`src/rtl/counter_pkg.sv`:
```
// Shared types for the modulo-N up/down counter: terminal-count mode and run state.
package counter_pkg;

    typedef enum logic [1:0] {
        MODE_WRAP    = 2'b00,
        MODE_SAT     = 2'b01,
        MODE_ONESHOT = 2'b10,
        MODE_RELOAD  = 2'b11
    } mode_e;

    typedef enum logic {
        ST_HALT = 1'b0,
        ST_RUN  = 1'b1
    } state_e;

endpackage

```
`src/rtl/counter_prescaler.sv`:
```
// Step divider: tick is high on every PRESCALE-th cycle in which en is high.
module counter_prescaler #(
    parameter int PRESCALE = 4
) (
    input  logic clk,
    input  logic rst,
    input  logic clr,
    input  logic en,
    output logic tick
);

    localparam int            CW   = $clog2(PRESCALE);
    localparam logic [CW-1:0] LAST = CW'(PRESCALE - 1);
    localparam logic [CW-1:0] ONE  = CW'(1);

    logic [CW-1:0] cnt_q;
    logic [CW-1:0] cnt_d;

    always_comb begin
        tick  = en && (cnt_q == LAST);
        cnt_d = cnt_q;
        if (clr) begin
            cnt_d = '0;
        end else if (en) begin
            cnt_d = tick ? '0 : cnt_q + ONE;
        end
    end

    always_ff @(posedge clk or posedge rst) begin
        if (rst) begin
            cnt_q <= '0;
        end else begin
            cnt_q <= cnt_d;
        end
    end

endmodule

```
`src/rtl/counter_mod_updown.sv`:
```
// Modulo-N up/down counter with load, four terminal-count modes and a registered tc pulse.
// Optional step prescaler compiled in with `define COUNTER_PRESCALE_EN.
module counter_mod_updown
    import counter_pkg::*;
#(
    parameter int WIDTH    = 8,
    parameter int MAX_VAL  = (1 << WIDTH) - 1,
    parameter int PRESCALE = 4
) (
    input  logic             clk,
    input  logic             rst,
    input  logic             clear,
    input  logic             load,
    input  logic [WIDTH-1:0] data,
    input  logic             enable,
    input  logic             up_down,
    input  logic [1:0]       mode,
    output logic [WIDTH-1:0] count,
    output logic             tc,
    output logic             running
);

    localparam logic [WIDTH-1:0] MAX_C = MAX_VAL[WIDTH-1:0];
    localparam logic [WIDTH-1:0] ONE   = WIDTH'(1);

    logic [WIDTH-1:0] count_q, count_d;
    logic [WIDTH-1:0] reload_q, reload_d;
    logic             tc_q, tc_d;
    state_e           state_q, state_d;

    logic qual;
    logic step;
    logic at_term;

    function automatic logic [WIDTH-1:0] clamp_load(input logic [WIDTH-1:0] v);
        return (v > MAX_C) ? MAX_C : v;
    endfunction

    assign qual = enable && (state_q == ST_RUN);

`ifdef COUNTER_PRESCALE_EN
    logic tick;

    counter_prescaler #(
        .PRESCALE (PRESCALE)
    ) u_prescaler (
        .clk  (clk),
        .rst  (rst),
        .clr  (clear | load),
        .en   (qual),
        .tick (tick)
    );

    assign step = qual && tick;
`else
    logic unused_prescale;
    assign unused_prescale = ^PRESCALE;
    assign step            = qual;
`endif

    // Terminal depends on the direction sampled with this step, so reversing moves away without tc.
    assign at_term = up_down ? (count_q == MAX_C) : (count_q == '0);

    always_comb begin
        count_d  = count_q;
        reload_d = reload_q;
        state_d  = state_q;
        tc_d     = 1'b0;
        if (clear) begin
            count_d = '0;
            state_d = ST_RUN;
        end else if (load) begin
            count_d  = clamp_load(data);
            reload_d = clamp_load(data);
            state_d  = ST_RUN;
        end else if (step) begin
            if (!at_term) begin
                count_d = up_down ? count_q + ONE : count_q - ONE;
            end else begin
                tc_d = 1'b1;
                case (mode_e'(mode))
                    MODE_WRAP:    count_d = up_down ? '0 : MAX_C;
                    MODE_SAT:     count_d = count_q;
                    MODE_ONESHOT: state_d = ST_HALT;
                    MODE_RELOAD:  count_d = reload_q;
                    default:      count_d = count_q;
                endcase
            end
        end
    end

    always_ff @(posedge clk or posedge rst) begin
        if (rst) begin
            count_q  <= '0;
            reload_q <= MAX_C;
            tc_q     <= 1'b0;
            state_q  <= ST_RUN;
        end else begin
            count_q  <= count_d;
            reload_q <= reload_d;
            tc_q     <= tc_d;
            state_q  <= state_d;
        end
    end

    assign count   = count_q;
    assign tc      = tc_q;
    assign running = (state_q == ST_RUN);

endmodule

```
`config.mk`:
```
export PLATFORM = asap7
export DESIGN_NAME = counter_mod_updown
export DESIGN_NICKNAME = d
export VERILOG_FILES = /design/src/rtl/counter_pkg.sv /design/src/rtl/counter_prescaler.sv /design/src/rtl/counter_mod_updown.sv
export SDC_FILE = /design/constraint.sdc
export NUM_CORES = 1
export LEC_CHECK = 0
export BUFFER_PORTS_ARGS = -buffer_cell BUFx2_ASAP7_75t_R
export CAP_MARGIN = 20
export CORE_ASPECT_RATIO = 0.6
export CORE_MARGIN = 1.5
export CORE_UTILIZATION = 50
export CORNER = BC
export DETAILED_ROUTE_END_ITERATION = 7
export PLACE_DENSITY = 0.7
export REMOVE_ABC_BUFFERS = 1
export SLEW_MARGIN = 15
export SYNTH_ARGS = -nofsm -noshare
export SYNTH_HDL_FRONTEND = slang
export SYNTH_SLANG_ARGS = --single-unit
```
`constraint.sdc`:
```
# times in ps, capacitances in fF
create_clock -name clk -period 350 [get_ports clk]
set_input_delay 52.5 -clock clk [delete_from_list [all_inputs] [get_ports clk]]
set_output_delay 52.5 -clock clk [all_outputs]
set_load 3 [all_outputs]
```
== Word level (Yosys, flattened, before mapping) ==
Cells that the tools add are included.

* Add/subtract/negate cells: 2
* Eq/ne operators: 4
* Mux-type cells: 17
* Bitwise gates (word level): 1
* Reduce and logical (&&, ||, !) cells: 9

{| class="wikitable"
|+ Operator list
! cell !! number
|-
| 8-bit 2-to-1 mux || 6
|-
| 8-bit case mux with 2 select lines || 1
|-
| 1-bit 2-to-1 mux || 10
|-
| 3-bit nonzero test || 3
|-
| 8-bit by 1-bit adder with 8-bit output (second input constant) || 1
|-
| 8-bit == test (second input constant) || 1
|-
| 8-bit logical NOT || 1
|-
| 8-bit by 1-bit subtractor with 8-bit output (second input constant) || 1
|-
| 5-bit by 3-bit != test with 1-bit output (second input constant) || 1
|-
| 2-bit == test (second input constant) || 2
|-
| 2-bit AND reduction || 2
|-
| 3-bit AND reduction || 1
|-
| 2-bit logical NOT || 1
|-
| 1-bit logical AND || 1
|-
| 1-bit inverter || 1
|}

* Register bits after elaboration: 18
* Input port bits: 16
* Output and inout port bits: 10
* Logic and storage cells: 37

== Logic depth before layout (Yosys ltp) ==
Gate-level depths: netlist (run 1).

* Depth in word-level cells: 6
* Depth in mapped cells: 8
* Depth with buffers taken out: 7

== Worst setup path after synthesis (run 1) ==
OpenSTA, ideal clock, no wires.

* Path type: reg-to-reg
* Start point: register count_q[4], in the netlist count[4]
* End point: register count_q[4], in the netlist count[4]
* Setup time: 15.0 ps
* Arrival: 208.8 ps
* Data required time: 335.0 ps
* Setup slack: 126.3 ps
* Cell stages (with the launch flop): 8
* Buffers on the path: 1
* Period minus slack after synthesis: 223.7 ps
* Cell sequence: DFFASRHQNx1 -> AND5x2 -> AND5x2 -> OR2x2 -> BUFx6f -> OA211x2 -> AO211x2 -> AO32x1

* Cells in the longest elaborated chain, start to end: 6

{| class="wikitable"
|+ RTL lines
! element !! line !! source
|-
| from (decl) || counter_mod_updown.sv:26 || <nowiki>logic [WIDTH-1:0] count_q, count_d;</nowiki>
|-
| from (signal assigned) || counter_mod_updown.sv:99 || <nowiki>count_q <= count_d;</nowiki>
|-
| 8-bit by 1-bit subtractor with 8-bit output (tied with other cells) || counter_mod_updown.sv:78 || <nowiki>count_d = up_down ? count_q + ONE : count_q - ONE;</nowiki>
|-
| 8-bit 2-to-1 mux / 1-bit 2-to-1 mux (equally long branches) || counter_mod_updown.sv:78, counter_mod_updown.sv:62 ||
|-
| 8-bit 2-to-1 mux || counter_mod_updown.sv:77 || <nowiki>if (!at_term) begin</nowiki>
|-
| 8-bit 2-to-1 mux || counter_mod_updown.sv:76 || <nowiki>end else if (step) begin</nowiki>
|-
| 8-bit 2-to-1 mux || counter_mod_updown.sv:72 || <nowiki>end else if (load) begin</nowiki>
|-
| 8-bit 2-to-1 mux || counter_mod_updown.sv:69 || <nowiki>if (clear) begin</nowiki>
|}

Several ways; a longest one is shown, not always the timed one. The select of a mux whose other input is x is not followed.
A chain may end at the register's enable or synchronous reset.

== Final worst setup path (run 1) ==
* Start point: register count_q[0], in the netlist count[0]
* End point: register count_q[4], in the netlist count[4]

Same word-level chain as after synthesis.

==> flow_metrics.env, run 1 <==
export IMPL_yosysMostFrequentCell="INVx1"
export IMPL_overflow=0
export IMPL_syn_avg_cell_area_sq_um=0.1340
export IMPL_drcViolationCount=0
export IMPL_wl_m3_microns=207
export IMPL_drive_gt1_frac=0.3911
export IMPL_multi_input_area_sq_um=13.30
export IMPL_seq_area_frac_synth=0.3014
export IMPL_dr_pass1_iters=3
export IMPL_ir_drop_v=0.002682
export IMPL_initialDrtViolationCount=29
export IMPL_filler_cell_count=249
export IMPL_cts_buffers_inserted=3
export IMPL_grt_first_pass_wirelength_microns=769
export IMPL_reg2reg_depth=7
export IMPL_track_usage=0.06160
export IMPL_skew_ps=2.466
export IMPL_die_h_microns=8.212
export IMPL_synth_area_leaders="DFFASRHQNx1 30%, OA21x2 7.7%, NAND2x1 7.3%"
export IMPL_synth_top_area_share=0.3014
export IMPL_hold_path_class="input pin to flip-flop"
export IMPL_required_ps=372
export IMPL_p_leak_nw=13.41
export IMPL_synth_common_cells="20 x INVx1, 19 x NAND2x1, 18 x DFFASRHQNx1, 17 x OA21x2, 14 x AO21x1"
export IMPL_worst_r2r_setup_slack_ps=93
export IMPL_hold_path_depth=2
export IMPL_async_reset_ff_frac=1.000
export IMPL_arrival_ps=279
export IMPL_wirelength_microns=465
export IMPL_dpl_cell_area_sq_um=24.71
export IMPL_finalHoldViolCount=0
export IMPL_fin_total_pwr_w=0.0002478
export IMPL_timing_rr_start="count[0]$_DFFE_PP0P_"
export IMPL_design_area_sq_um=25.11
export IMPL_num_rows=18
export IMPL_cts_resized=0
export IMPL_post_drt_wl_per_cell_microns=1.954
export IMPL_avgViaCountPerCell=7.013
export IMPL_endpoint_kind="flip-flop"
export IMPL_hold_path_end="tc$_DFF_PP0_"
export IMPL_cap_violations=0
export IMPL_drv_slew=0
export IMPL_grt_max_degree=20
export IMPL_cpMaxStageDelayCell="DFFASRHQNx1"
export IMPL_coreArea_sq_um=41.99
export IMPL_setup_tns_ps=0
export IMPL_status="complete, no violations"
export IMPL_path_cells="FAx1, INVx1, OR4x1, AND2x2, XNOR2x2, AO211x2, AO32x1"
export IMPL_htree_levels=1
export IMPL_die_x_microns=11.69
export IMPL_hp_start="enable"
export IMPL_critPathMaxStageDelay_ps=77
export IMPL_dp_hpwl_microns=363.8
export IMPL_synth_area_sq_um=22.64
export IMPL_timing_final_crit_share=0.7337
export IMPL_cts_root_buf="BUFx2"
export IMPL_maxSlewHeadroom=0.5811
export IMPL_cts_hold_buf=0
export IMPL_max_freq_mhz=3894
export IMPL_crit_fanout=11
export IMPL_vias=1669
export IMPL_tightest_slew_ps=134.0
export IMPL_clockBufferDepth=2
export IMPL_synthFlopType="DFFASRHQNx1"
export IMPL_initial_core_util=0.5392
export IMPL_dr_wl_m4_microns=57
export IMPL_worstReg2RegEnd="count[4]$_DFFE_PP0P_"
export IMPL_postCtsSetupBuffers=0
export IMPL_path_class="flip-flop to flip-flop"
export IMPL_yosysWarningCount=1
export IMPL_grt_pass1_vias=1569
export IMPL_io_buffers=25
export IMPL_synth_seq_cells=18
export IMPL_clock_latency_ps=34
export IMPL_die_area_sq_um=95.97
export IMPL_fin_crit_ps=256.8
export IMPL_clk_pin_slew_ps=24
export IMPL_cts_sinks=18
export IMPL_ant_nets=0
export IMPL_syn2layout_area_growth_pct=10.88
export IMPL_rsz0062_at_grt="no"
export IMPL_wl_m2_microns=188
export IMPL_cts_tree="built"
export IMPL_synth_cell_types=36
export IMPL_diodes=0
export IMPL_postSynthCellCount=169
export IMPL_yosysTopAreaCell="DFFASRHQNx1"
export IMPL_gp_congestion=0.5565
export IMPL_setup_violations_final=0
export IMPL_nets=220
export IMPL_cp_start_kind="flip-flop"
export IMPL_regArea_sq_um=6.823
export IMPL_ioPinCount=26
export IMPL_p_per_area_mw_per_mm2=9871
-- power by group --
part | leakage, nW | switching [W] | internal (W)
Sequential | 2.10 | 0.0000176 | 0.0000737
Clock | 0.283 | 0.0000255 | 0.0000245
Combinational | 11.0 | 0.0000484 | 0.0000581
Total | 13.4 | 0.0000915 | 0.000156
-- worst max-delay path, delay by kind of cell, from the launching register on --
| kind | cells | cell delay (ps) |
|---|---|---|
| xor+xnor | 1 | 20 |
| fa+ha+maj | 1 | 46 |
| flops | 1 | 77 |
| compound gates | 2 | 37 |
| simple gates | 2 | 44 |
| buf+inv | 1 | 18 |
-- how the worst max path moves through the flow --
stage / depth (start not counted) / end / slack (ps) / startpoint
2_1_floorplan: 7 / count[4]$_DFFE_PP0P_ / 116 / count[0]$_DFFE_PP0P_
3_3_place_gp: 7 / count[5]$_DFFE_PP0P_ / 92 / up_down
3_5_place_dp: 7 / count[3]$_DFFE_PP0P_ / 87 / up_down
4_1_cts: 7 / count[4]$_DFFE_PP0P_ / 96 / count[0]$_DFFE_PP0P_
5_1_grt: 7 / count[4]$_DFFE_PP0P_ / 88 / count[0]$_DFFE_PP0P_
6_report: 7 / count[4]$_DFFE_PP0P_ / 93 / count[0]$_DFFE_PP0P_
-- stage by stage --
step | hold WS (ps) | worst slack, ps | util | cells
6_report | 28.87 | 93.22 | 0.5979 | 238
5_1_grt | 27.62 | 87.94 | 0.5979 | 238
4_1_cts | 29.04 | 96.03 | 0.5979 | 238
3_5_place_dp | 48.89 | 86.81 | 0.5885 | 234
3_3_place_gp | 48.90 | 91.50 | 0.5885 | 234
2_1_floorplan | 46.12 | 116.1 | - | 173
-- kinds of logic (layout without fill, tap and decap cells) --
family | Yosys count | in the layout | share of synthesized area
compound gates | 55 | 55 | 0.2730
simple gates | 51 | 51 | 0.2415
buf+inv | 34 | 50 | 0.1095
flops | 18 | 18 | 0.3014
xor+xnor | 9 | 9 | 0.06375
fa+ha+maj | 1 | 1 | 0.009015
other cells | 1 | 18 | 0.001932
-- sequential cells by signal, summed over array words and instances (netlist names) --
signal	cells
reload_q	8
running	1
count	8
tc	1
-- final cells by class --
cell class	count	share of cell area
Tap cell	36	0.04181
Sequential cell	18	0.2718
Multi-Input combinational cell	116	0.5296
Clock buffer	4	0.01568
Tie cell	18	0.03136
Inverter	21	0.03717
Timing Repair Buffer	25	0.07259
-- cell usage in the layout (no fill, tap or decap), types with 4 or more instances in the layout --
master,n
AND2x2,5
NAND2x1,19
OA21x2,17
AO21x1,14
INVx1,20
TIEHIx1,18
OA211x2,4
AO32x1,7
XNOR2x2,6
BUFx2,28
NOR2x1,5
DFFASRHQNx1,18
-- routing by layer --
layer	part of all wire	global-route usage
M7	0	0
M6	0	0
M5	0.024	0.01234
M4	0.12	0.02741
M3	0.45	0.1099
M2	0.40	0.1517
(Power assumes the default switching activity.)
==> run 2: changes to the inputs <==
PLACE_DENSITY = 0.72   (was 0.7)
clock period = 230 ps   (was 350 ps; I/O delays follow)
==> flow_metrics.env, run 2 (synthesis gave the netlist of run 1 again) <==
export IMPL_status="complete, no violations"
export IMPL_num_rows=18
export IMPL_syn2layout_area_growth_pct=18.09
export IMPL_overflow=0
export IMPL_cap_violations=0
export IMPL_drive_gt1_frac=0.4358
export IMPL_p_leak_nw=15.07
export IMPL_drv_slew=0
export IMPL_dr_pass1_iters=3
export IMPL_rsz0062_at_grt="no"
export IMPL_initial_core_util=0.5392
export IMPL_place_inst=250
export IMPL_cts_sinks=18
export IMPL_path_class="flip-flop to flip-flop"
export IMPL_gp_congestion=0.5945
export IMPL_final_common_cell="BUFx2"
export IMPL_die_h_microns=8.212
export IMPL_cts_buffers_inserted=3
export IMPL_whs_ps=9.973
export IMPL_nets=236
export IMPL_ir_drop_v=0.003532
export IMPL_drcViolationCount=0
export IMPL_coreArea_sq_um=41.99
export IMPL_p_per_area_mw_per_mm2=14850
export IMPL_cts_resized=0
export IMPL_timing_rr_start="count[1]$_DFFE_PP0P_"
export IMPL_arrival_ps=247
export IMPL_setup_violations_final=0
export IMPL_max_freq_mhz=4435
export IMPL_layout_common_cells="28 x BUFx2, 20 x INVx1, 19 x NAND2x1"
export IMPL_timing_final_crit_share=0.9803
export IMPL_finalHoldViolCount=0
export IMPL_postCtsSetupBuffers=0
export IMPL_crit_fanout=10
export IMPL_initialDrtViolationCount=69
export IMPL_ant_nets=0
export IMPL_fin_crit_ps=225.5
export IMPL_wirelength_microns=485
export IMPL_hp_start="enable"
export IMPL_grt_max_degree=19
export IMPL_crit_start="count[1]$_DFFE_PP0P_"
export IMPL_endpoint_kind="flip-flop"
export IMPL_post_drt_wl_per_cell_microns=1.909
export IMPL_grt_first_pass_wirelength_microns=803
export IMPL_clk_pin_slew_ps=25
export IMPL_dp_hpwl_microns=394.9
export IMPL_htree_levels=1
export IMPL_track_usage=0.06366
export IMPL_ioPinCount=26
export IMPL_io_buffers=25
export IMPL_diodes=0
export IMPL_die_area_sq_um=95.97
export IMPL_cts_tree="built"
export IMPL_cts_hold_buf=0
export IMPL_skew_ps=3.507
export IMPL_cts_root_buf="BUFx2"
export IMPL_vias=1775
export IMPL_maxSlewHeadroom=0.5789
export IMPL_avgViaCountPerCell=6.988
export IMPL_clock_latency_ps=35
export IMPL_required_ps=252
export IMPL_grt_pass1_vias=1623
export IMPL_die_x_microns=11.69
export IMPL_instances_no_fill=254
export IMPL_clockBufferDepth=2
export IMPL_hold_path_class="input pin to flip-flop"
export IMPL_cp_start_kind="flip-flop"
export IMPL_tightest_slew_ps=134.7
-- run 2: cell count changes in the layout (fill, tap and decap cells not counted) --
cell / delta
BUFx6f: +4
BUFx3: +12
-- run 2: layout make-up --
type | instances | area [sq um]
clock buffers | 4 | 0.3937
fillers | 237 | 15.25
inverters | 21 | 0.9331
multi-input cells | 116 | 13.30
flip-flops and latches | 18 | 6.823
well taps | 36 | 1.050
tie cells | 18 | 0.7873
repair buffers | 41 | 3.455
-- run 2: per-stage QoR --
step / setup WS (ps) / total power [W] / setup TNS, ps / area [sq um] / utilization
4_1_cts: 5.474 / 0.0003976 / 0 / 26.74 / 0.6368
2_1_floorplan: -3.931 / 0.0002683 / -8.895 / 21.84 / -
3_5_place_dp: 7.621 / 0.0003232 / 0 / 26.35 / 0.6274
5_1_grt: 0.7916 / 0.0004099 / 0 / 26.74 / 0.6368
3_3_place_gp: 11.15 / 0.0003210 / 0 / 26.35 / 0.6274
6_report: 4.537 / 0.0003972 / 0 / 26.74 / 0.6368
-- run 2: routing by layer --
layer	track usage	vias to the layer above	routed length, microns
M7	0	-	0
M6	0	0	0
M5	0.009255	0	10
M4	0.02658	14	56
M3	0.1220	124	224
M2	0.1517	973	194
M1	-	664	-
-- run 2: path summary, 6_finish.rpt --
kind	to	slack, ps	cells past startpoint
setup / recovery	count[2]$_DFFE_PP0P_	5	8
hold / removal	tc$_DFF_PP0_	10	2
setup reg to reg	count[2]$_DFFE_PP0P_	5	8
hold reg to reg	reload_q[6]$_DFFE_PP1P_	50	2
max in group asynchronous	reload_q[3]$_DFFE_PP1P_	149	2
min in group asynchronous	count[7]$_DFFE_PP0P_	26	2
-- run 2: where the power goes --
| part | internal (W) | switching [W] | total [W] |
|---|---|---|---|
| Sequential | 0.000112 | 0.0000131 | 0.000125 |
| Combinational | 0.000105 | 0.0000912 | 0.000196 |
| Clock | 0.0000373 | 0.0000388 | 0.0000761 |
| Total | 0.000254 | 0.000143 | 0.000397 |
-- run 2: critical path: stages, from the launching register on --
cell         delay [ps]
DFFASRHQNx1          56
BUFx6f               20
NOR3x1               13
AND5x2               27
OA21x2               18
OA21x2               29
BUFx6f               21
NAND2x1               8
OA21x2               17
==> run 3: changes to the inputs <==
CTS_BUF_LIST = BUFx8_ASAP7_75t_R   (was default)
==> flow_metrics.env, run 3 (synthesis gave the netlist of run 1 again) <==
export IMPL_drive_gt1_frac=0.4459
export IMPL_path_cells="BUFx6f, NOR3x1, AND5x2, OA21x2, OA21x2, BUFx3, NAND2x1, OA211x2"
export IMPL_p_leak_nw=15.72
export IMPL_critical_path_top_delay_family="compound AO/OA/AOI/OAI gates"
export IMPL_endpoint_kind="flip-flop"
export IMPL_skew_ps=1.625
export IMPL_ioPinCount=26
export IMPL_vias=1794
export IMPL_grt_pass1_vias=1643
export IMPL_cts_buffers_inserted=3
export IMPL_status="complete, no violations"
export IMPL_cts_sinks=18
export IMPL_dr_pass1_iters=3
export IMPL_tightest_slew_ps=133.8
export IMPL_arrival_ps=252
export IMPL_timing_final_crit_share=0.9686
export IMPL_overflow=0
export IMPL_initialDrtViolationCount=64
export IMPL_maxSlewHeadroom=0.5818
export IMPL_critical_path_buf_inv_count=2
export IMPL_worstReg2RegEnd="count[6]$_DFFE_PP0P_"
export IMPL_multi_input_area_sq_um=13.30
export IMPL_postCtsSetupBuffers=0
export IMPL_dp_hpwl_microns=394.9
export IMPL_cp_start_kind="flip-flop"
export IMPL_drcViolationCount=0
export IMPL_clock_latency_ps=34
export IMPL_io_buffers=25
export IMPL_hp_start="enable"
export IMPL_die_area_sq_um=95.97
export IMPL_grt_max_degree=19
export IMPL_path_class="flip-flop to flip-flop"
export IMPL_grt_first_pass_wirelength_microns=810
export IMPL_cts_root_buf="BUFx8"
export IMPL_die_x_microns=11.69
export IMPL_cts_tree="built"
export IMPL_clk_pin_slew_ps=12
export IMPL_crit_fanout=10
export IMPL_whs_ps=13.01
export IMPL_setup_tns_ps=0
export IMPL_fin_crit_ps=222.8
export IMPL_clockBufferDepth=2
export IMPL_cp_depth=8
export IMPL_required_ps=260
export IMPL_avgViaCountPerCell=6.953
export IMPL_critPathMaxStageDelay_ps=53
export IMPL_hold_path_depth=2
export IMPL_endpoint="count[6]$_DFFE_PP0P_"
export IMPL_htree_levels=1
export IMPL_diodes=0
export IMPL_finalHoldViolCount=0
export IMPL_regArea_sq_um=6.823
export IMPL_cts_hold_buf=0
export IMPL_wirelength_microns=503
export IMPL_cap_violations=0
export IMPL_reg2reg_depth=8
export IMPL_rsz0062_at_grt="no"
export IMPL_layout_common_cells="25 x BUFx2, 20 x INVx1, 19 x NAND2x1"
export IMPL_max_freq_mhz=4489
export IMPL_initial_core_util=0.5392
export IMPL_ant_nets=0
export IMPL_syn2layout_area_growth_pct=20.99
export IMPL_filler_cell_count=235
export IMPL_worst_r2r_setup_slack_ps=7
export IMPL_num_rows=18
export IMPL_path_common_cell="OA21x2"
export IMPL_ir_drop_v=0.006022
export IMPL_coreArea_sq_um=41.99
export IMPL_final_common_cell="BUFx2"
export IMPL_cts_resized=0
export IMPL_p_per_area_mw_per_mm2=16230
export IMPL_drv_slew=0
export IMPL_gp_congestion=0.5945
export IMPL_die_h_microns=8.212
export IMPL_track_usage=0.06469
export IMPL_nets=240
export IMPL_post_drt_wl_per_cell_microns=1.950
export IMPL_final_util=0.6524
export IMPL_cpMaxStageDelayCell="DFFASRHQNx1"
export IMPL_hold_path_class="input pin to flip-flop"
export IMPL_setup_violations_final=0
export IMPL_crit_start="count[1]$_DFFE_PP0P_"
export IMPL_timing_rr_start="count[1]$_DFFE_PP0P_"
-- run 3: cell types whose count changed in the layout (fill, tap and decap cells not counted) --
cell / change
BUFx2: -3
BUFx3: +4
BUFx8: +3
-- run 3: area by class of cell --
type,instances,area share
multi-input cells,116,0.4854
well taps,36,0.03832
tie cells,18,0.02874
inverters,21,0.03406
clock buffers,4,0.02555
repair buffers,45,0.1389
flip-flops and latches,18,0.2491
-- run 3: stage by stage --
step / area [sq um] / power, W / setup WS [ps] / instances
2_1_floorplan: 21.84 / 0.0002683 / -3.931 / 173
3_3_place_gp: 26.35 / 0.0003210 / 11.15 / 250
3_5_place_dp: 26.35 / 0.0003232 / 7.621 / 250
4_1_cts: 27.05 / 0.0004420 / 5.215 / 254
5_1_grt: 27.40 / 0.0004564 / 3.429 / 258
6_report: 27.40 / 0.0004448 / 7.216 / 258
-- run 3: worst min-delay path by stage --
stage | to | slack, ps
after global placement | reload_q[6]$_DFFE_PP1P_ | 48
final | tc$_DFF_PP0_ | 13
after global routing | tc$_DFF_PP0_ | 13
after detailed placement | reload_q[6]$_DFFE_PP1P_ | 48
after floorplan | tc$_DFF_PP0_ | 35
after CTS | tc$_DFF_PP0_ | 13
-- run 3: worst reg2reg max path, delay by kind of cell (launching register included) --
family,cells,stage delay (ps)
buf+inv,2,41
compound gates,3,71
flops,1,53
simple gates,3,53
-- run 3: layer usage --
metal	GRT usage	vias up	wire length (microns)
M1	-	672	-
M7	0	-	0
M4	0.02741	13	56
M5	0.007933	0	9
M2	0.1540	977	199
M6	0	0	0
M3	0.1249	132	237
-- run 3: power by group --
part	switching [W]	leakage [nW]	internal (W)	total, W
logic	0.0000924	13.0	0.000106	0.000198
clock network	0.0000416	0.609	0.0000785	0.000120
registers	0.0000132	2.10	0.000113	0.000126
total	0.000147	15.7	0.000298	0.000445
